==> src/rtl/mont_pkg.sv <==
// Shared constants, mode encoding and FSM state type for the Montgomery
// domain converter and the multiplier it serves.
package mont_pkg;

  localparam int          DEF_WIDTH = 32;
  localparam logic [31:0] DEF_MOD   = 32'd998244353;
  // 2^(2*DEF_WIDTH) mod DEF_MOD; must be regenerated if MOD or WIDTH change
  localparam logic [31:0] DEF_R2    = 32'd932051910;

  localparam logic MODE_TO_MONT   = 1'b0;
  localparam logic MODE_FROM_MONT = 1'b1;

  typedef enum logic [1:0] {
    IDLE = 2'd0,
    RUN  = 2'd1,
    FIX  = 2'd2,
    DONE = 2'd3
  } state_t;

endpackage

==> src/rtl/mont_convert_if.sv <==
// Operand/result bus of the Montgomery domain converter.
// Both sides use valid/ready: a transfer happens on a rising edge where valid
// and ready are both high; valid holds (with stable payload) until then.
interface mont_convert_if #(
  parameter int WIDTH = 32
) ();

  logic             in_valid;
  logic             in_ready;
  logic [WIDTH-1:0] in_data;
  logic             in_mode;
  logic             out_valid;
  logic             out_ready;
  logic [WIDTH-1:0] out_data;

  modport master (
    output in_valid, in_data, in_mode, out_ready,
    input  in_ready, out_valid, out_data
  );

  modport slave (
    input  in_valid, in_data, in_mode, out_ready,
    output in_ready, out_valid, out_data
  );

endinterface

==> src/rtl/mont_step.sv <==
// One radix-2 Montgomery iteration: u' = (u + a_bit*b [+ MOD]) / 2.
// Kept combinational so it can be chained for an unrolled variant.
module mont_step
  import mont_pkg::*;
#(
  parameter int               WIDTH = DEF_WIDTH,
  parameter logic [WIDTH-1:0] MOD   = WIDTH'(DEF_MOD)
) (
  input  logic [WIDTH+1:0] u,
  input  logic             a_bit,
  input  logic [WIDTH-1:0] b,
  output logic [WIDTH+1:0] u_next
);

  logic [WIDTH+1:0] t_add;
  logic [WIDTH+1:0] t_odd;

  // u < 2*MOD and b < MOD keep t below 4*MOD, so WIDTH+2 bits never overflow
  always_comb begin
    t_add  = u + (a_bit ? {2'b00, b} : '0);
    t_odd  = t_add[0] ? (t_add + {2'b00, MOD}) : t_add;
    u_next = t_odd >> 1;
  end

endmodule

==> src/rtl/mont_convert.sv <==
// Bit-serial converter between normal and Montgomery domains (R = 2^WIDTH):
// REDC(x * R2) lifts into the domain, REDC(x * 1) brings a value back out.
module mont_convert
  import mont_pkg::*;
#(
  parameter int               WIDTH = DEF_WIDTH,
  parameter logic [WIDTH-1:0] MOD   = WIDTH'(DEF_MOD),
  parameter logic [WIDTH-1:0] R2    = WIDTH'(DEF_R2)
) (
  input  logic                 clk,
  input  logic                 rst_n,
  mont_convert_if.slave        bus,
  output state_t               state
);

  localparam int CW = $clog2(WIDTH);

  state_t           state_q, state_d;
  logic [WIDTH-1:0] a_q, a_d;
  logic [WIDTH-1:0] b_q, b_d;
  logic [WIDTH+1:0] u_q, u_d;
  logic [WIDTH+1:0] u_step;
  logic [CW-1:0]    cnt_q, cnt_d;
  logic [WIDTH-1:0] out_data_q, out_data_d;
  logic             out_valid_q, out_valid_d;

  mont_step #(
    .WIDTH (WIDTH),
    .MOD   (MOD)
  ) step_i (
    .u      (u_q),
    .a_bit  (a_q[0]),
    .b      (b_q),
    .u_next (u_step)
  );

  always_comb begin
    state_d     = state_q;
    a_d         = a_q;
    b_d         = b_q;
    u_d         = u_q;
    cnt_d       = cnt_q;
    out_data_d  = out_data_q;
    out_valid_d = out_valid_q;
    case (state_q)
      IDLE: begin
        if (bus.in_valid) begin
          a_d     = bus.in_data;
          // The mode only selects the multiplier constant, so it needs no register
          b_d     = (bus.in_mode == MODE_FROM_MONT) ? WIDTH'(1) : R2;
          u_d     = '0;
          cnt_d   = '0;
          state_d = RUN;
        end
      end
      RUN: begin
        u_d   = u_step;
        a_d   = a_q >> 1;
        cnt_d = cnt_q + 1'b1;
        if (cnt_q == CW'(WIDTH - 1)) begin
          state_d = FIX;
        end
      end
      FIX: begin
        out_data_d  = (u_q >= {2'b00, MOD}) ? WIDTH'(u_q - {2'b00, MOD})
                                            : u_q[WIDTH-1:0];
        out_valid_d = 1'b1;
        state_d     = DONE;
      end
      DONE: begin
        if (bus.out_ready) begin
          out_valid_d = 1'b0;
          state_d     = IDLE;
        end
      end
      default: begin
        state_d = IDLE;
      end
    endcase
  end

  always_ff @(posedge clk or negedge rst_n) begin
    if (!rst_n) begin
      state_q     <= IDLE;
      a_q         <= '0;
      b_q         <= '0;
      u_q         <= '0;
      cnt_q       <= '0;
      out_data_q  <= '0;
      out_valid_q <= 1'b0;
    end else begin
      state_q     <= state_d;
      a_q         <= a_d;
      b_q         <= b_d;
      u_q         <= u_d;
      cnt_q       <= cnt_d;
      out_data_q  <= out_data_d;
      out_valid_q <= out_valid_d;
    end
  end

  assign bus.in_ready  = (state_q == IDLE);
  assign bus.out_valid = out_valid_q;
  assign bus.out_data  = out_data_q;
  assign state         = state_q;

endmodule

==> src/flat_wrapper.sv <==
// flat-port wrapper written by rule: the top's interface ports become plain ports
module mont_convert_flat import mont_pkg::*;
#(
  parameter int               WIDTH = DEF_WIDTH,
  parameter logic [WIDTH-1:0] MOD   = WIDTH'(DEF_MOD),
  parameter logic [WIDTH-1:0] R2    = WIDTH'(DEF_R2)
)
  (clk, rst_n, state, bus_in_valid, bus_in_data, bus_in_mode, bus_out_ready, bus_in_ready, bus_out_valid, bus_out_data);
  mont_convert_if #(.WIDTH(WIDTH)) bus_i ();
  input  logic clk;
  input  logic rst_n;
  output state_t state;
  input wire logic [$bits(bus_i.in_valid)-1:0] bus_in_valid;
  input wire logic [$bits(bus_i.in_data)-1:0] bus_in_data;
  input wire logic [$bits(bus_i.in_mode)-1:0] bus_in_mode;
  input wire logic [$bits(bus_i.out_ready)-1:0] bus_out_ready;
  output wire logic [$bits(bus_i.in_ready)-1:0] bus_in_ready;
  output wire logic [$bits(bus_i.out_valid)-1:0] bus_out_valid;
  output wire logic [$bits(bus_i.out_data)-1:0] bus_out_data;
  assign bus_i.in_valid = bus_in_valid;
  assign bus_i.in_data = bus_in_data;
  assign bus_i.in_mode = bus_in_mode;
  assign bus_i.out_ready = bus_out_ready;
  assign bus_in_ready = bus_i.in_ready;
  assign bus_out_valid = bus_i.out_valid;
  assign bus_out_data = bus_i.out_data;
  mont_convert #(.WIDTH(WIDTH), .MOD(MOD), .R2(R2)) u_core (.clk(clk), .rst_n(rst_n), .bus(bus_i), .state(state));
endmodule
==> config.mk <==
export PLATFORM = ihp-sg13g2
export DESIGN_NAME = mont_convert_flat
export DESIGN_NICKNAME = d
export VERILOG_FILES = /design/src/rtl/mont_pkg.sv /design/src/rtl/mont_convert_if.sv /design/src/rtl/mont_step.sv /design/src/rtl/mont_convert.sv /design/src/flat_wrapper.sv
export SDC_FILE = /design/constraint.sdc
export NUM_CORES = 1
export LEC_CHECK = 0
export BUFFER_PORTS_ARGS = -buffer_cell sg13g2_buf_2
export CORE_MARGIN = 18
export CORE_UTILIZATION = 30
export DETAILED_ROUTE_END_ITERATION = 7
export GPL_TIMING_DRIVEN = 0
export PLACE_DENSITY = 0.44
export SLEW_MARGIN = 15
export SYNTH_ARGS = -nofsm -noshare
export SYNTH_HDL_FRONTEND = slang
export SYNTH_SLANG_ARGS = --single-unit
==> constraint.sdc <==
create_clock -name clk -period 3.05 [get_ports clk]
set_input_delay 0.305 -clock clk [delete_from_list [all_inputs] [get_ports clk]]
set_output_delay 0.305 -clock clk [all_outputs]
set_load 0.01 [all_outputs]
==> ihp-sg13g2_excerpts/config.mk <==
# From ihp-sg13g2/config.mk (excerpt)
# A value set with ?= is a default, which the design's own settings replace.
export DONT_USE_CELLS += \
sg13g2_lgcp_1 \
sg13g2_sighold \
sg13g2_slgcp_1 \
sg13g2_dfrbp_2
export CORE_MARGIN ?= 17.5
export PLACE_DENSITY ?= 0.65
export MIN_ROUTING_LAYER    ?= Metal2
export MAX_ROUTING_LAYER    ?= Metal5
==> ihp-sg13g2_excerpts/tech.lef <==
# From ihp-sg13g2/lef/sg13g2_tech.lef (excerpt)
LAYER Metal1
  TYPE ROUTING ;
  DIRECTION HORIZONTAL ;
  PITCH 0.42 ;
  WIDTH 0.16 ;
END Metal1
LAYER Metal2
  TYPE ROUTING ;
  DIRECTION VERTICAL ;
  PITCH 0.48 ;
  WIDTH 0.20 ;
END Metal2
LAYER Metal3
  TYPE ROUTING ;
  DIRECTION HORIZONTAL ;
  PITCH 0.42 ;
  WIDTH 0.20 ;
END Metal3
LAYER Metal4
  TYPE ROUTING ;
  DIRECTION VERTICAL ;
  PITCH 0.48 ;
  WIDTH 0.20 ;
END Metal4
LAYER Metal5
  TYPE ROUTING ;
  DIRECTION HORIZONTAL ;
  PITCH 0.42 ;
  WIDTH 0.20 ;
END Metal5
# From ihp-sg13g2/lef/sg13g2_stdcell.lef (excerpt)
SITE CoreSite
  CLASS CORE ;
  SIZE 0.48 BY 3.78 ;
END CoreSite
==> ihp-sg13g2_excerpts/setRC.tcl <==
# From ihp-sg13g2/setRC.tcl (excerpt)
# kohm/um and pF/um, for estimates until the routed wires are extracted.
set_layer_rc -layer Metal2 -resistance 2.53519E-03 -capacitance 1.69121E-04
set_layer_rc -layer Metal3 -resistance 1.54329E-03 -capacitance 1.82832E-04
set_layer_rc -layer Metal4 -resistance 6.31424E-04 -capacitance 1.66454E-04
set_layer_rc -layer Metal5 -resistance 6.84051E-04 -capacitance 8.57431E-05
set_wire_rc -signal -resistance 2.07259E-03 -capacitance 1.73072E-04
set_wire_rc -clock -resistance 2.48603E-03 -capacitance 1.44812E-04
==> ihp-sg13g2_excerpts/cells.lib <==
/* An excerpt, not the whole library; the values are those that the flow read. It holds, for a
   selection of cell families, the type with the most instances after synthesis (run 1). Some cells
   of the worst setup path after synthesis (run 1) are included. Delay tables are given for some
   arcs of that path. Of an arc's conditions, only those that set its delay on the path are kept.
   Everything else is left out. */
/* ihp-sg13g2/lib/sg13g2_stdcell_typ_1p20V_25C.lib */
library (sg13g2_stdcell_typ_1p20V_25C) {
  delay_model : table_lookup;
  capacitive_load_unit (1,pf);
  leakage_power_unit : "1pW";
  time_unit : "1ns";
  voltage_unit : "1V";
  nom_temperature : 25;
  nom_voltage : 1.2;
  operating_conditions (sg13g2_stdcell_typ_1p20V_25C) {
    process : 1;
    temperature : 25;
    voltage : 1.2;
  }
  lu_table_template (TIMING_DELAY_7x7ds1) {
    variable_1 : input_net_transition;
    variable_2 : total_output_net_capacitance;
  }
  cell (sg13g2_a21oi_2) {
    area : 14.5152;
    pin (Y) {
      direction : "output";
      function : "!((A1*A2)+B1)";
      timing () {
        related_pin : "A2";
        timing_sense : negative_unate;
        timing_type : combinational;
        cell_fall (TIMING_DELAY_7x7ds1) {
          index_1 ("0.0186, 0.0966, 0.174, 0.3294, 0.6408, 1.263, 2.5074");
          index_2 ("0.001, 0.0468, 0.078, 0.1296, 0.216, 0.36, 0.6");
          values ( \
            "0.0407251, 0.137925, 0.202065, 0.307787, 0.48467, 0.778815, 1.269", \
            "0.0687005, 0.175312, 0.239961, 0.345859, 0.522582, 0.817359, 1.30722", \
            "0.0866366, 0.20758, 0.274904, 0.381935, 0.558917, 0.853367, 1.34405", \
            "0.11129, 0.26087, 0.336004, 0.449969, 0.630277, 0.925324, 1.41572", \
            "0.144108, 0.344108, 0.436008, 0.566609, 0.763178, 1.06845, 1.56157", \
            "0.187736, 0.467709, 0.587161, 0.751876, 0.984449, 1.32542, 1.84446", \
            "0.247789, 0.635837, 0.80511, 1.02643, 1.32488, 1.7403, 2.3329" \
          );
        }
      }
    }
    pin (A1) {
      direction : "input";
      capacitance : 0.00581304;
    }
    pin (A2) {
      direction : "input";
      capacitance : 0.00608028;
    }
    pin (B1) {
      direction : "input";
      capacitance : 0.00564011;
    }
  }
  cell (sg13g2_dfrbpq_1) {
    area : 48.9888;
    cell_leakage_power : 510.516;
    pin (Q) {
      direction : "output";
      function : "IQ";
    }
    pin (CLK) {
      direction : "input";
      capacitance : 0.00276968;
    }
    pin (D) {
      direction : "input";
      capacitance : 0.00141962;
    }
    pin (RESET_B) {
      direction : "input";
      capacitance : 0.00508666;
    }
    ff (IQ,IQN) {
      clear : "RESET_B'";
      clocked_on : "CLK";
      next_state : "D";
    }
  }
  cell (sg13g2_nand2_1) {
    area : 7.2576;
    cell_leakage_power : 81.2456;
    pin (Y) {
      direction : "output";
      function : "!(A*B)";
    }
    pin (A) {
      direction : "input";
      capacitance : 0.00288593;
    }
    pin (B) {
      direction : "input";
      capacitance : 0.00297812;
    }
  }
  cell (sg13g2_o21ai_1) {
    area : 9.072;
    cell_leakage_power : 126.64;
    pin (Y) {
      direction : "output";
      function : "!((A1+A2)*B1)";
      timing () {
        related_pin : "B1";
        timing_sense : negative_unate;
        timing_type : combinational;
        when : "(!A1 * A2)";
        cell_rise (TIMING_DELAY_7x7ds1) {
          index_1 ("0.0186, 0.0966, 0.174, 0.3294, 0.6408, 1.263, 2.5074");
          index_2 ("0.001, 0.0234, 0.039, 0.0648, 0.108, 0.18, 0.3");
          values ( \
            "0.0262113, 0.103863, 0.156151, 0.242507, 0.386914, 0.627693, 1.0289", \
            "0.049992, 0.147256, 0.200681, 0.287231, 0.43188, 0.672791, 1.0747", \
            "0.0625123, 0.18345, 0.241251, 0.329751, 0.474512, 0.715363, 1.11694", \
            "0.0802571, 0.241576, 0.311932, 0.411152, 0.56194, 0.803997, 1.20556", \
            "0.103777, 0.328262, 0.421662, 0.547293, 0.722422, 0.979961, 1.38616", \
            "0.13537, 0.446501, 0.576663, 0.744918, 0.972709, 1.28196, 1.72688", \
            "0.176977, 0.604649, 0.788552, 1.02673, 1.33513, 1.7471, 2.29607" \
          );
        }
      }
    }
    pin (A1) {
      direction : "input";
      capacitance : 0.00337155;
    }
    pin (A2) {
      direction : "input";
      capacitance : 0.0033406;
    }
    pin (B1) {
      direction : "input";
      capacitance : 0.00320963;
    }
  }
}
Word-level counts from Yosys, hierarchy flattened:

Index checks and enable logic that the tools add are counted.

* bits in registers: 138
* logic and storage cells: 42
* output and inout bits: 36
* input bits: 37

* $add $sub $neg: 4
* equality and inequality tests: 7
* magnitude comparators: 1
* mux-type cells: 16
* reductions and logical operators: 7

Operators with widths (number)
* $mux W32: 3
* $mux W34: 2
* $pmux W34 S2: 1
* $pmux W32 S2: 1
* $add A34 B30 Y34 const B: 1
* $add A34 B32 Y34: 1
* $ge A34 B30 Y1 const B: 1
* $sub A32 B30 Y32 const B: 1
* $mux W30: 1
* $pmux W5 S2: 1
* $pmux W2 S4: 1
* $mux W2: 3
* $reduce_and A2 Y1: 3
* $add A5 B1 Y5 const B: 1
* $eq A5 B5 Y1 const B: 1
* $mux W5: 1
* $eq A2 B2 Y1 const B: 2
* $ne A2 B2 Y1 const B: 2
* $reduce_bool A2 Y1: 2
* $reduce_and A3 Y1: 1
* $eq A2 B1 Y1 const B: 1
* $logic_not A2 Y1: 1
* $ne A2 B1 Y1 const B: 1
* $pmux W1 S2: 1
* $mux W1: 1

Depth between registers and ports, before layout:

Gate-level depths: netlist (run 1).

* depth in word-level cells: 5
* gate-level depth with buffers: 17
* depth with buffers taken out: 12

Hierarchy:

A second synthesis (run 1) with hierarchy kept.

* cells, all modules: 1347
* area, all modules: 17237.8 µm²

Modules (own cells, without submodules)
* mont_convert: cells each 563, times used 1, area each 9436.7 µm², sequential area each 5290.8 µm²
* mont_step: cells each 784, times used 1, area each 7801.1 µm², sequential area each 0.0 µm²

Worst setup path after synthesis (run 1):

No wires, ideal clock.

* path type: register to register
* start: register u_core.u_q[0]
* end: register u_core.u_q[22]
* cell stages (with the launch flop): 17
* period minus slack after synthesis: 2187 ps
* arrival: 2059 ps
* setup slack: 863 ps
* required time: 2922 ps
* setup time: 128 ps
* path buffers: 4
* path through: dfrbpq_1 buf_8 nand2_1 a221oi_1 buf_4 a21oi_2 nor4_2 and3_1 buf_1 nand3b_1 buf_1 or4_1 or2_1 o21ai_1 and4_1 o21ai_1 o21ai_1

* cells in the longest elaborated chain, start to end: 4

Ends and longest elaborated chain
* from (decl): line mont_convert.sv:21 `logic [WIDTH+1:0] u_q, u_d;`
* from (signal assigned): line mont_convert.sv:95 `u_q <= u_d;`
* $add A34 B32 Y34 *: line mont_step.sv:20 `t_add = u + (a_bit ? {2'b00, b} : '0);`
* $add A34 B30 Y34: line mont_step.sv:21 `t_odd = t_add[0] ? (t_add + {2'b00, MOD}) : t_add;`
* $mux W34 *: line mont_step.sv:21
* $pmux W34 S2 *: line mont_convert.sv:45 `case (state_q)`

Mark *: on every way between the ends. The rest lies on a longest branch, timed or not.
A chain may end at the register's enable or synchronous reset.

Final worst setup path (run 1):

* start: register u_core.u_q[1]
* end: register u_core.u_q[31]

Same word-level chain as after synthesis.

Use of the excerpt's cells after synthesis (run 1):

Instances and area
* o21ai_1: number 124, total area 1124.9 µm²
* dfrbpq_1: number 107, total area 5241.8 µm²
* nand2_1: number 103, total area 747.5 µm²
* a21oi_2: number 4, total area 58.1 µm²
* types not in the excerpt (30): number 624, total area 6183.9 µm²
* total: number 962, total area 13356.3 µm²

Cell delays on the worst setup path before layout (run 1):

No wires, ideal clock.

* path type: register to register
* clock arrival at the launching flip-flop: 0.0000 ns

Arcs
* dfrbpq_1: timing arc CLK -> Q, edges rise -> rise, input slew 0.0000 ns, fanout 1, load capacitance 0.0087 pF, cell delay 0.1698 ns
* buf_8: timing arc A -> X, edges rise -> rise, input slew 0.0467 ns, fanout 5, load capacitance 0.0137 pF, cell delay 0.0745 ns
* nand2_1: timing arc A -> Y, edges rise -> fall, input slew 0.0218 ns, fanout 3, load capacitance 0.0087 pF, cell delay 0.0637 ns
* a221oi_1: timing arc A2 -> Y, edges fall -> rise, input slew 0.0641 ns, fanout 1, load capacitance 0.0039 pF, cell delay 0.1619 ns
* buf_4: timing arc A -> X, edges rise -> rise, input slew 0.1183 ns, fanout 8, load capacitance 0.0262 pF, cell delay 0.1419 ns
* a21oi_2: timing arc A2 -> Y, edges rise -> fall, input slew 0.0468 ns, fanout 2, load capacitance 0.0082 pF, cell delay 0.0667 ns
* nor4_2: timing arc B -> Y, edges fall -> rise, input slew 0.0530 ns, fanout 6, load capacitance 0.0204 pF, cell delay 0.2343 ns
* and3_1: timing arc B -> X, edges rise -> rise, input slew 0.2352 ns, fanout 1, load capacitance 0.0023 pF, cell delay 0.1705 ns
* buf_1: timing arc A -> X, edges rise -> rise, input slew 0.0344 ns, fanout 4, load capacitance 0.0126 pF, cell delay 0.0905 ns
* nand3b_1: timing arc B -> Y, edges rise -> fall, input slew 0.0612 ns, fanout 1, load capacitance 0.0022 pF, cell delay 0.0775 ns
* buf_1: timing arc A -> X, edges fall -> fall, input slew 0.0519 ns, fanout 4, load capacitance 0.0171 pF, cell delay 0.1067 ns
* or4_1: timing arc A -> X, edges fall -> fall, input slew 0.0618 ns, fanout 2, load capacitance 0.0073 pF, cell delay 0.2253 ns
* or2_1: timing arc B -> X, edges fall -> fall, input slew 0.0558 ns, fanout 3, load capacitance 0.0118 pF, cell delay 0.1326 ns
* o21ai_1: timing arc A2 -> Y, edges fall -> rise, input slew 0.0536 ns, fanout 1, load capacitance 0.0026 pF, cell delay 0.0828 ns
* and4_1: timing arc D -> X, edges rise -> rise, input slew 0.0694 ns, fanout 1, load capacitance 0.0035 pF, cell delay 0.1673 ns
* o21ai_1: timing arc A2 -> Y, edges rise -> fall, input slew 0.0416 ns, fanout 1, load capacitance 0.0031 pF, cell delay 0.0554 ns
* o21ai_1: timing arc B1 -> Y, edges fall -> rise, input slew 0.0502 ns, fanout 1, load capacitance 0.0014 pF, cell delay 0.0374 ns

* arrival: 2.0587 ns
* required time: 2.9219 ns
* setup slack: 0.8632 ns

==> results.md, run 1 <==
* Unrepaired setup endpoints after global routing: no
* XOR/XNOR share of the synthesized area at 6.52%
* Most used flip-flop cell after synthesis: dfrbpq_1
* Cell row count at 55
* Clk root buf: buf_8
* Synthesized flop and latch total at 107
* Detailed Route WL at 35.4 mm
* Pwr Density at 487 nW/um2
* Clock Pin Slew Worst Setup and Hold Paths at 0.03 ns
* Layout Skew at 0.00924 ns
* Final cell count without fillers at 1158
* Worst Path Arrival at 2.98 ns
* Register-to-register setup slack at 0.25 ns
* First-pass DRT Iterations at 4
* Via count at 7198
* CTS Buf Count at 17
* Fin crit period at 2.80 ns
* First-pass GRT wire length at 53.6 mm
* Largest net degree at the start of global routing at 17
* Compound-Gate Fraction of Synth Area at 19.8%
* MaxCap Viol Count at 0
* Worst path slowest cell: mux2_1
* Worst-path maximum fanout at 8
* Seq/Total Area, Yosys at 39.2%
* Worst setup EP type: flip-flop
* Post-Place Cells at 1118
* DR WL Metal4 at 800 um
* Max-fanout violation count at 1
* Hold WC Path Type: in -> reg
* Number of remaining DRC errors at 0
* Syn Inst Count at 962
* Fin. Hold Viols at 0
* Final period util at 91.8%
* Worst path most repeated cell: buf_4
* GRT Util Overall at 7.72%
* Clock Sinks at 107
* Post-Syn Area per Cell at 13.9 um2
* Largest family of logic cells by synthesized area: simple AND/OR/NAND/NOR gates
* Startpoint Class: flip-flop
* Tapcells at 0
* Antenna-violating nets left at 0
* Vias in the first global route at 7479
* Fmax at 0.357 GHz
* Register area at 5240 um2
* Post-Syn Area at 13400 um2
* Metal3 WL at 16.2 mm
* WP data required at 3.23 ns
* Syn. warnings at 1
* Die area at 61000 um2
* CTS tree: done
* Mux contribution to synthesized area at 1.36%
* Critical path class: reg -> reg
* Most frequent cells in the layout: buf_1, o21ai_1, dfrbpq_1
* Layout cell share with drive strength beyond 1 at 12.0%
* Max-slew headroom at 85.2%
* Fillers at 2958
* Post-synthesis net count at 999
* Post-route cell area at 15600 um2
* Via-per-instance ratio at 6.22
* Least-Margin Pin Slew at 0.371 ns
* Area of the multi-input gates at 6980 um2
* Failing checks: fanout limit
* Worst skew pair latency at 0.31 ns
* IO Pins at 73
* Final HPWL DP at 27.7 mm
* Die Y at 247 um
* Grt total ovfl at 0
* Core area at 43800 um2
* DIE WIDTH at 247 um
* Antenna Cells at 0
* RD Place Congestion at 0.498
* Top Metal Used: Metal4
* Crit-path cells: buf_4 > buf_1 > nor2_2 > a221oi_1 > buf_4 > nand3_1 > buf_4 > a21oi_2 > buf_1 > mux2_1 > a221oi_1 > nand4_1 > buf_4 > a21oi_2 > o21ai_1 > buf_4 > o21ai_1 > and3_1 > o21ai_1
* Area grow syn2layout at 16.7%
* Max H-tree Level at 4
* Port Buffer Count at 72
* Wire per inst at 30.5 um
* Fraction of the mapped netlist area in simple logic gates at 24.4%
* Status: finished with violations
* Max IR drop VDD at 8820 uV
* Layout Nets at 1192
* Worst path max stage delay at 0.20 ns
* Deepest clock path buffer count at 2
* DRT Metal2 WL at 18.3 mm
* Initial antenna violation count at 0
* Yosys cell types at 34
* Leakage at 1820 nW
* Placed Area at 14600 um2
* Slew Limit Fails at 0
* Detailed router's first-iteration violation count at 376
* Commonest non-fill, non-tap cell in the layout: buf_1
* Starting Density at 30.5%
* Endpoints failing setup at 0
==> where the power goes <==
group | internal, mW | switching (mW)
Clock | 0.791 | 0.447
Sequential | 2.76 | 0.156
Combinational | 1.35 | 2.08
==> sequential cells by signal, summed over array words and instances (netlist names) <==
name,cells
u_core.bus.out_data,32
u_core.bus.out_valid,1
u_core.b_q,2
u_core.a_q,32
u_core.u_q,33
u_core.cnt_q,5
u_core.state,2
==> final cells by class <==
| cell class | instances | area share, % |
|---|---|---|
| Inverter | 58 | 2.03 |
| Clock buffer | 17 | 4.81 |
| Buffer | 96 | 5.41 |
| Clock inverter | 5 | 0.175 |
| Multi-Input combinational cell | 701 | 44.8 |
| Sequential cell | 107 | 33.6 |
| Timing Repair Buffer | 174 | 9.12 |
==> cells by family after synthesis <==
family	after synthesis
compound gates	268
xor+xnor	60
buf+inv	154
flops	107
simple gates	363
mux	10
==> stage by stage <==
stage                     hold WS (ns)  setup TNS, ns  util [%]  total power, mW  setup slack (ns)
after global routing            0.0958              0      35.6             8.13            0.0384
after detailed placement         0.276         -0.337      33.4             6.36           -0.0924
after global placement           0.270              0      32.0             6.17             0.178
after floorplan                  0.262              0         -             5.23             0.863
after CTS                        0.119              0      35.3             7.64            0.0857
final                            0.136              0      35.6             7.59             0.250
==> timing repair <==
item	in CTS	in global routing
setup buffers	6	12
hold buffers	0	0
pin swaps	3	7
setup endpoints to repair	11	27
resized for setup	0	6
==> synthesized netlist by cell type, types with 7 or more instances <==
| library cell | number | area, um2 |
|---|---|---|
| inv_1 | 58 | 316 |
| mux2_1 | 10 | 181 |
| or2_1 | 8 | 72.6 |
| a21oi_1 | 75 | 680 |
| nor3_1 | 25 | 227 |
| buf_2 | 16 | 145 |
| nor2_1 | 58 | 421 |
| buf_1 | 70 | 508 |
| xnor2_1 | 48 | 697 |
| and2_1 | 48 | 435 |
| nand3_1 | 29 | 263 |
| a221oi_1 | 13 | 189 |
| nand4_1 | 13 | 142 |
| xor2_1 | 12 | 174 |
| nor2b_1 | 10 | 90.7 |
| nand3b_1 | 7 | 88.9 |
| nor4_1 | 14 | 152 |
| o21ai_1 | 124 | 1120 |
| nand2_1 | 103 | 748 |
| dfrbpq_1 | 107 | 5240 |
| or3_1 | 7 | 88.9 |
| a22oi_1 | 36 | 391 |
| nand2b_1 | 10 | 90.7 |
| and3_1 | 14 | 178 |
| a21o_1 | 16 | 203 |
==> layer usage <==
layer	vias up	global-route usage, %
Metal5	-	0
Metal4	0	0.00713
Metal1	3772	-
Metal3	115	12.8
Metal2	3311	18.6
==> path summary, 6_finish.rpt <==
| kind | from | to | cells past startpoint |
|---|---|---|---|
| worst max-delay path | u_core.u_q[1] | u_core.u_q[31] | 19 |
| worst min-delay path | bus_in_mode | u_core.b_q[28] | 2 |
| worst max register to register | u_core.u_q[1] | u_core.u_q[31] | 19 |
| worst min register to register | u_core.bus.out_data[13] | u_core.bus.out_data[13] | 2 |
| max in group asynchronous | rst_n | u_core.bus.out_data[11] | 5 |
| min in group asynchronous | rst_n | u_core.state[0] | 3 |
==> worst max-delay path: cells and delay by family (launching register included) <==
family	cells	cell delay (ns)
compound gates	7	0.83
mux	1	0.20
flops	1	0.17
buf+inv	7	0.96
simple gates	4	0.50
No activity file was read; power rests on OpenSTA's default activity.
==> inputs of run 2 (changes only) <==
--- a/config.mk
+++ b/config.mk
@@ -10,7 +10,8 @@
 export CORE_UTILIZATION = 30
 export DETAILED_ROUTE_END_ITERATION = 7
 export GPL_TIMING_DRIVEN = 0
-export PLACE_DENSITY = 0.44
+export PLACE_DENSITY_LB_ADDON = 0.15
+export RECOVER_POWER = 100
 export SLEW_MARGIN = 15
 export SYNTH_ARGS = -nofsm -noshare
 export SYNTH_HDL_FRONTEND = slang
==> run 2 against run 1 <==
  * The flow still finishes with violations (fanout limit)
  * Combinational power is 2% lower
  * Final area is 0.99% lower
  * Power is 0.80% lower
  * Sequential cell count stayed put
  * Non-clock buffer count is 9 lower
  * Die area stayed put
  * Hold slack better by 0.0071 ns
  * Register-to-register slack worse by 0.04 ns
  * Count of clock-buffer cells in the layout stayed put
  * Clock skew is 0.0022 ns lower
  * Routed wire length is 2.3% lower
==> results.md, run 2 (synthesis gave the netlist of run 1 again) <==
* Post-Place Cells at 1119 (+0.089%)
* Levels on crit path at 18 (-1)
* Critical path class: reg -> reg
* Layout Skew at 0.00702 ns (-0.00222 ns)
* Most frequent cells in the layout: buf_1, o21ai_1, dfrbpq_1
* Final HPWL DP at 27.5 mm (-0.85%)
* Layout Nets at 1183 (-0.76%)
* Slew Limit Fails at 0 (unchanged)
* Status: finished with violations
* MaxCap Viol Count at 0 (unchanged)
* Initial antenna violation count at 0 (unchanged)
* Detailed router's first-iteration violation count at 394 (+4.8%)
* Max-slew headroom at 81.7% (-3.4 points)
* Pwr Density at 488 nW/um2 (+0.20%)
* Area of the multi-input gates at 6970 um2 (-0.16%)
* Worst-path maximum fanout at 8 (unchanged)
* Wire per inst at 30.1 um (-1.5%)
* Placed Area at 14600 um2 (about the same)
* CTS tree: done
* Die area at 61000 um2 (unchanged)
* Worst setup EP type: flip-flop
* Startpoint Class: flip-flop
* Crit-path cells: buf_4 > buf_1 > nor2_2 > a221oi_1 > buf_4 > nand3_1 > a21oi_2 > buf_1 > mux2_1 > a221oi_1 > nand4_1 > buf_4 > a21oi_2 > or2_1 > buf_8 > or4_1 > and4_1 > o21ai_1
* Commonest non-fill, non-tap cell in the layout: buf_1
* Cell row count at 55 (unchanged)
* R2r worst-path depth at 18 (-1)
* Vias in the first global route at 7394 (-1.1%)
* DIE WIDTH at 247 um (unchanged)
* Critical Path Sink: u_core.u_q[28]
* Area grow syn2layout at 15.5%
* Starting Density at 30.5% (unchanged)
* Max-fanout violation count at 1 (unchanged)
* Hold WC Path Type: in -> reg
* Delay-heaviest family, CP: buffers and inverters
* Clock Sinks at 107 (unchanged)
* Register area at 5240 um2 (unchanged)
* Core area at 43800 um2 (unchanged)
* Post-placement setup slack at -0.213 ns (-0.121 ns)
* Fillers at 2954 (-0.14%)
* Final period util at 93.3% (+1.4 points)
* Failing checks: fanout limit
* Worst skew pair latency at 0.30 ns (about the same)
* Deepest clock path buffer count at 2 (unchanged)
* Number of remaining DRC errors at 0 (unchanged)
* Hold-fix buffers, CTS at 0 (unchanged)
* Tapcells at 0 (unchanged)
* Worst path most repeated cell: buf_4
* Leakage at 1830 nW (+0.67%)
* First-pass DRT Iterations at 5 (+1)
* Fmax at 0.352 GHz (-1.6%)
* Max IR drop VDD at 9500 uV (+7.7%)
* Worst path slowest cell: nand3_1
* Die Y at 247 um (unchanged)
* Top reg by flops: u_core.u_q
* CTS Buf Count at 17 (unchanged)
* CP bufs+invs at 6 (-1)
* Antenna Cells at 0 (unchanged)
* Worst Path Arrival at 3.03 ns (+0.05 ns)
* Max H-tree Level at 4 (unchanged)
* Clk root buf: buf_8
* Least-Margin Pin Slew at 0.458 ns (+0.0862 ns)
* Post-route cell area at 15400 um2 (-0.99%)
* Port Buffer Count at 72 (unchanged)
* Largest net degree at the start of global routing at 17 (unchanged)
* R2r startpoint: u_core.u_q[1]
* Hold Worst Slack at 0.143 ns (+0.00706 ns)
* First-pass GRT wire length at 52.3 mm (-2.3%)
* IO Pins at 73 (unchanged)
* Worst path max stage delay at 0.20 ns (about the same)
* Grt total ovfl at 0 (unchanged)
* GRT Util Overall at 7.52% (-0.20 points)
* Max reg flops at 33 (unchanged)
* Endpoints failing setup at 0 (unchanged)
* Fin. Hold Viols at 0 (unchanged)
* Via count at 7175 (-0.32%)
* Pwr Total at 7.53 mW (-0.80%)
* Post-route setup slack at 0.206 ns (-0.0442 ns)
* Register-to-register setup slack at 0.21 ns (-0.04 ns)
* Final cell count without fillers at 1149 (-0.78%)
* Crit. Startpoint: u_core.u_q[1]
* Antenna-violating nets left at 0 (unchanged)
* WP data required at 3.24 ns (about the same)
* Via-per-instance ratio at 6.24 (+0.46%)
* Fin crit period at 2.84 ns (+0.0442 ns)
* RD Place Congestion at 0.499 (+0.24%)
* Clock Pin Slew Worst Setup and Hold Paths at 0.03 ns (about the same)
* Layout cell share with drive strength beyond 1 at 8.44% (-3.6 points)
* Detailed Route WL at 34.5 mm (-2.3%)
* Reg2reg end: u_core.u_q[28]
run 2: final cells by class:
type | count | area share (%)
buffer | 96 | 5.47
clock inverter | 5 | 0.176
sequential | 107 | 34.0
multi-input combinational | 701 | 45.2
inverter | 58 | 2.05
clock buffer | 17 | 4.86
timing repair buffer | 165 | 8.28
run 2: power by group:
part	internal [mW]	switching, mW
clock	0.791	0.443
combinational	1.31	2.06
sequential	2.76	0.156
total	4.86	2.66
run 2: how the worst min path moves through the flow:
| stage | from | end | slack, ns | depth (start not counted) |
|---|---|---|---|---|
| 4_1_cts | bus_in_mode | u_core.b_q[28] | 0.12 | 2 |
| 3_3_place_gp | u_core.bus.out_data[13] | u_core.bus.out_data[13] | 0.27 | 2 |
| 2_1_floorplan | u_core.a_q[10] | u_core.a_q[10] | 0.26 | 2 |
| 6_report | bus_in_mode | u_core.b_q[28] | 0.14 | 2 |
| 5_1_grt | bus_in_mode | u_core.b_q[28] | 0.12 | 2 |
| 3_5_place_dp | u_core.bus.out_data[11] | u_core.bus.out_data[11] | 0.27 | 2 |
run 2: timing repair:
| item | 4_1_cts | 5_1_grt |
|---|---|---|
| resized for setup | 1 | 4 |
| hold endpoints to repair | 0 | 0 |
| setup endpoints to repair | 20 | 23 |
| pin swaps | 4 | 5 |
| cloned | 0 | 0 |
| setup buffers | 4 | 4 |
run 2: per-layer routing:
layer,up-vias,wire (um),GRT usage (%)
Metal1,3746,-,-
Metal2,3324,17400,17.7
Metal3,105,16400,12.8
Metal4,0,759,0.107
Metal5,-,0,0
run 2: per-stage QoR:
stage / setup TNS (ns) / utilization, %
floorplan: 0 / -
global placement: 0 / 32.0
detailed placement: -1.41 / 33.4
CTS: 0 / 35.3
global route: -0.0205 / 35.2
finish: 0 / 35.2
run 2: worst reg2reg max path, delay by kind of cell (launching register included):
family          cells  stage delay, ns
buf+inv             6            0.83
compound gates      5            0.70
flops               1            0.17
mux                 1            0.20
simple gates        6            0.84
==> inputs of run 3 (changes only) <==
--- a/config.mk
+++ b/config.mk
@@ -5,6 +5,7 @@
 export SDC_FILE = /design/constraint.sdc
 export NUM_CORES = 1
 export LEC_CHECK = 0
+export ABC_AREA = 1
 export BUFFER_PORTS_ARGS = -buffer_cell sg13g2_buf_2
 export CORE_MARGIN = 18
 export CORE_UTILIZATION = 30
==> run 3 against run 2 <==
  * Via count down 15%
  * Power down 11%
  * Fmax down 1.1%
  * First-iteration DRC count down 40%
  * Non-clock buffer count down 59
  * Core utilization up 0.62 points
  * The flow still finishes with violations (fanout limit)
  * Global-route usage down 0.71 points
  * Largest power group is now registers
  * Combinational power down 25%
  * Count of clock-buffer cells in the layout unchanged
==> results.md, run 3 <==
* Critical path class: reg -> reg
* Max IR drop VDD at 11000 uV (+15%)
* Most frequent cell after synthesis: nand2_1
* Cell taking the most area after synthesis: dfrbpq_1
* Deepest clock path buffer count at 2 (unchanged)
* Worst skew pair latency at 0.30 ns (about the same)
* Failing checks: fanout limit
* Post-synthesis net count at 924 (-7.5%)
* Worst Path Arrival at 3.06 ns (+0.03 ns)
* Fillers at 2625 (-11%)
* GRT Util Overall at 6.81% (-0.71 points)
* Area of the multi-input gates at 5720 um2 (-18%)
* Wire per inst at 26.4 um (-12%)
* Startpoint Class: flip-flop
* Sw power at 2.25 mW (-15%)
* Layout Nets at 1101 (-6.9%)
* Synth top cells by count: nand2_1, o21ai_1, dfrbpq_1, inv_1, nor2_1
* WHS Endpoint: u_core.b_q[28]
* Unrepaired setup endpoints after global routing: yes
* Setup TNS at 0 ns (unchanged)
* Fmax at 0.348 GHz (-1.1%)
* Syn. warnings at 1 (unchanged)
* Least-Margin Pin Slew at 0.474 ns (+0.0163 ns)
* Worst Hold Depth at 2 (unchanged)
* Detailed Route WL at 28.1 mm (-19%)
* Leakage at 1620 nW (-12%)
* Clock Sinks at 107 (unchanged)
* Max reg flops at 33 (unchanged)
* DRT Metal2 WL at 14.4 mm (-17%)
* Port Buffer Count at 72 (unchanged)
* DR WL Metal4 at 578 um (-24%)
* Hold WC Path Type: in -> reg
* Via-per-instance ratio at 5.70 (-8.6%)
* Register-to-register setup slack at 0.17 ns (-0.03 ns)
* CTS tree: done
* Fin. Hold Viols at 0 (unchanged)
* Hold Crit Start: bus_in_mode
* Final cell count without fillers at 1067 (-7.1%)
* Layout cell share with drive strength beyond 1 at 9.84% (+1.4 points)
* CP bufs+invs at 5 (-1)
* Max H-tree Level at 4 (unchanged)
* Most frequent cells in the layout: nand2_1, buf_1, o21ai_1
* Clk root buf: buf_8
* CTS Buf Count at 17 (unchanged)
* DIE WIDTH at 235 um (-4.8%)
* WP data required at 3.24 ns (about the same)
* Yosys top cell area share at 44.1% (+4.8 points)
* Final HPWL DP at 22.2 mm (-19%)
* Layout Skew at 0.00426 ns (-0.00276 ns)
* Hold Worst Slack at 0.158 ns (+0.0148 ns)
* Core Util, Final at 35.8% (+0.62 points)
* Syn Inst Count at 887 (-7.8%)
* Register area at 5250 um2 (+0.14%)
* Starting Density at 30.5% (about the same)
* Post-Syn Area per Cell at 13.4 um2 (-3.4%)
* Final period util at 94.3% (+1.0 points)
* Core area at 39100 um2 (-11%)
* Vias in the first global route at 6185 (-16%)
* Antenna Cells at 0 (unchanged)
* Reg2reg end: u_core.u_q[32]
* Endpoints failing setup at 0 (unchanged)
* Slew Limit Fails at 0 (unchanged)
* Seq/Total Area, Yosys at 44.1% (+4.8 points)
* First-pass GRT wire length at 42.7 mm (-18%)
* Pwr Density at 477 nW/um2 (-2.2%)
* Worst-path maximum fanout at 8 (unchanged)
* Cell row count at 52 (-5.5%)
* Synthesized flop and latch total at 107 (unchanged)
* Status: finished with violations
* Clock group share of total power at 18.3% (+1.9 points)
* RD Place Congestion at 0.513 (+2.8%)
* Worst setup EP type: flip-flop
* Antenna-violating nets left at 0 (unchanged)
* Internal Pwr Total at 4.42 mW (-9.1%)
* Delay-heaviest family, CP: simple AND/OR/NAND/NOR gates
* Top reg by flops: u_core.u_q
* Commonest non-fill, non-tap cell in the layout: nand2_1
* Post-Place Cells at 1008 (-9.9%)
* Fin crit period at 2.88 ns (+0.0318 ns)
* Most used flip-flop cell after synthesis: dfrbpq_1
* Initial antenna violation count at 0 (unchanged)
* First-pass DRT Iterations at 4 (-1)
* Via count at 6087 (-15%)
* Switching share of power at 33.7% (-1.6 points)
* Worst path slowest cell: dfrbpq_2
* IO Pins at 73 (unchanged)
* Worst path most repeated cell: nand2_2
* Metal3 WL at 13.1 mm (-20%)
* Tapcells at 0 (unchanged)
* Combinational share of power at 38.1% (-6.7 points)
* R2r worst-path depth at 27 (+9)
* Number of remaining DRC errors at 0 (unchanged)
* Die Y at 235 um (-4.8%)
* Largest net degree at the start of global routing at 17 (unchanged)
* Seq pwr share at 43.6% (+4.8 points)
* Yosys cell types at 28 (-18%)
* Worst path max stage delay at 0.20 ns (about the same)
* Die area at 55300 um2 (-9.4%)
* Max-slew headroom at 81.1% (-0.65 points)
* Grt total ovfl at 0 (unchanged)
* Max-fanout violation count at 1 (unchanged)
* Area grow syn2layout at 17.6%
* Clock Pin Slew Worst Setup and Hold Paths at 0.03 ns (about the same)
* R2r startpoint: u_core.a_q[0]
* Synth area leaders: dfrbpq_1, nand2_1, o21ai_1
* MaxCap Viol Count at 0 (unchanged)
* Post-Syn Area at 11900 um2 (-11%)
* Detailed router's first-iteration violation count at 238 (-40%)
[run 3: changes by cell type after synthesis, sizes merged, moves of 15 or more]
| cell | before | now |
|---|---|---|
| a21oi | 79 | 49 |
| a22oi | 36 | 5 |
| and2 | 48 | 0 |
| buf | 96 | 44 |
| inv | 58 | 111 |
| nand2 | 104 | 189 |
| nand3 | 29 | 44 |
| nor2b | 10 | 34 |
| nor3 | 28 | 13 |
[run 3: how the worst max path moves through the flow]
stage / start / to / slack, ns / cells past startpoint
floorplan: u_core.a_q[0] / u_core.u_q[32] / 0.45 / 22
global placement: u_core.u_q[0] / u_core.u_q[32] / -0.15 / 22
detailed placement: u_core.a_q[0] / u_core.u_q[32] / -0.34 / 24
CTS: u_core.a_q[0] / u_core.u_q[32] / 0.03 / 24
global route: u_core.a_q[0] / u_core.u_q[32] / -0.10 / 25
finish: u_core.a_q[0] / u_core.u_q[32] / 0.17 / 27
[run 3: worst reg2reg max path: cells and delay by family, from the launching register on]
family / cells / stage delay, ns
flip-flops: 1 / 0.20
AND/OR/NAND/NOR: 22 / 2.09
buffers and inverters: 5 / 0.47
[run 3: power groups by stage]
stage | sequential, mW | clock, mW | combinational (mW)
2_1_floorplan | 2.92 | 0 | 1.63
3_3_place_gp | 2.94 | 0 | 2.39
3_5_place_dp | 2.93 | 0 | 2.53
4_1_cts | 2.92 | 1.25 | 2.56
5_1_grt | 2.96 | 1.30 | 2.87
6_report | 2.91 | 1.22 | 2.54
[run 3: repair_timing]
item / CTS / global route
resized for setup: 3 / 18
hold buffers: 0 / 0
setup endpoints to repair: 12 / 22
setup buffers: 8 / 30
cloned: 0 / 0
pin swaps: 5 / 24
[run 3: per-layer routing]
| layer | vias up | global-route usage (%) | share of wire [%] |
|---|---|---|---|
| Metal5 | - | 0 | 0 |
| Metal4 | 0 | 0 | 2.1 |
| Metal3 | 82 | 11.8 | 47 |
| Metal2 | 2711 | 15.8 | 51 |
| Metal1 | 3294 | - | - |
[run 3: layout make-up]
type,count,share of cell area [%]
clock buffer,17,5.35
buffer,43,2.51
inverter,111,4.41
sequential,107,37.5
multi-input combinational,625,40.8
clock inverter,5,0.194
timing repair buffer,159,9.19
[run 3: metrics by stage]
stage / setup slack, ns / area (um2) / power (mW)
floorplan: 0.454 / 11900 / 4.55
global placement: -0.151 / 12600 / 5.33
detailed placement: -0.339 / 12900 / 5.47
CTS: 0.0290 / 13800 / 6.72
global route: -0.102 / 14000 / 7.13
finish: 0.174 / 14000 / 6.68
[run 3: logic make-up (layout without fill, tap and decap cells)]
group                  after synthesis  in the layout  share of synthesized area, %
multiplexers                         2              2                         0.305
buffers and inverters              155            335                          8.19
AND/OR/NAND/NOR                    382            382                          26.3
XOR/XNOR                            46             46                          5.61
AO/OA/AOI/OAI                      195            195                          15.5
flip-flops                         107            107                          44.1
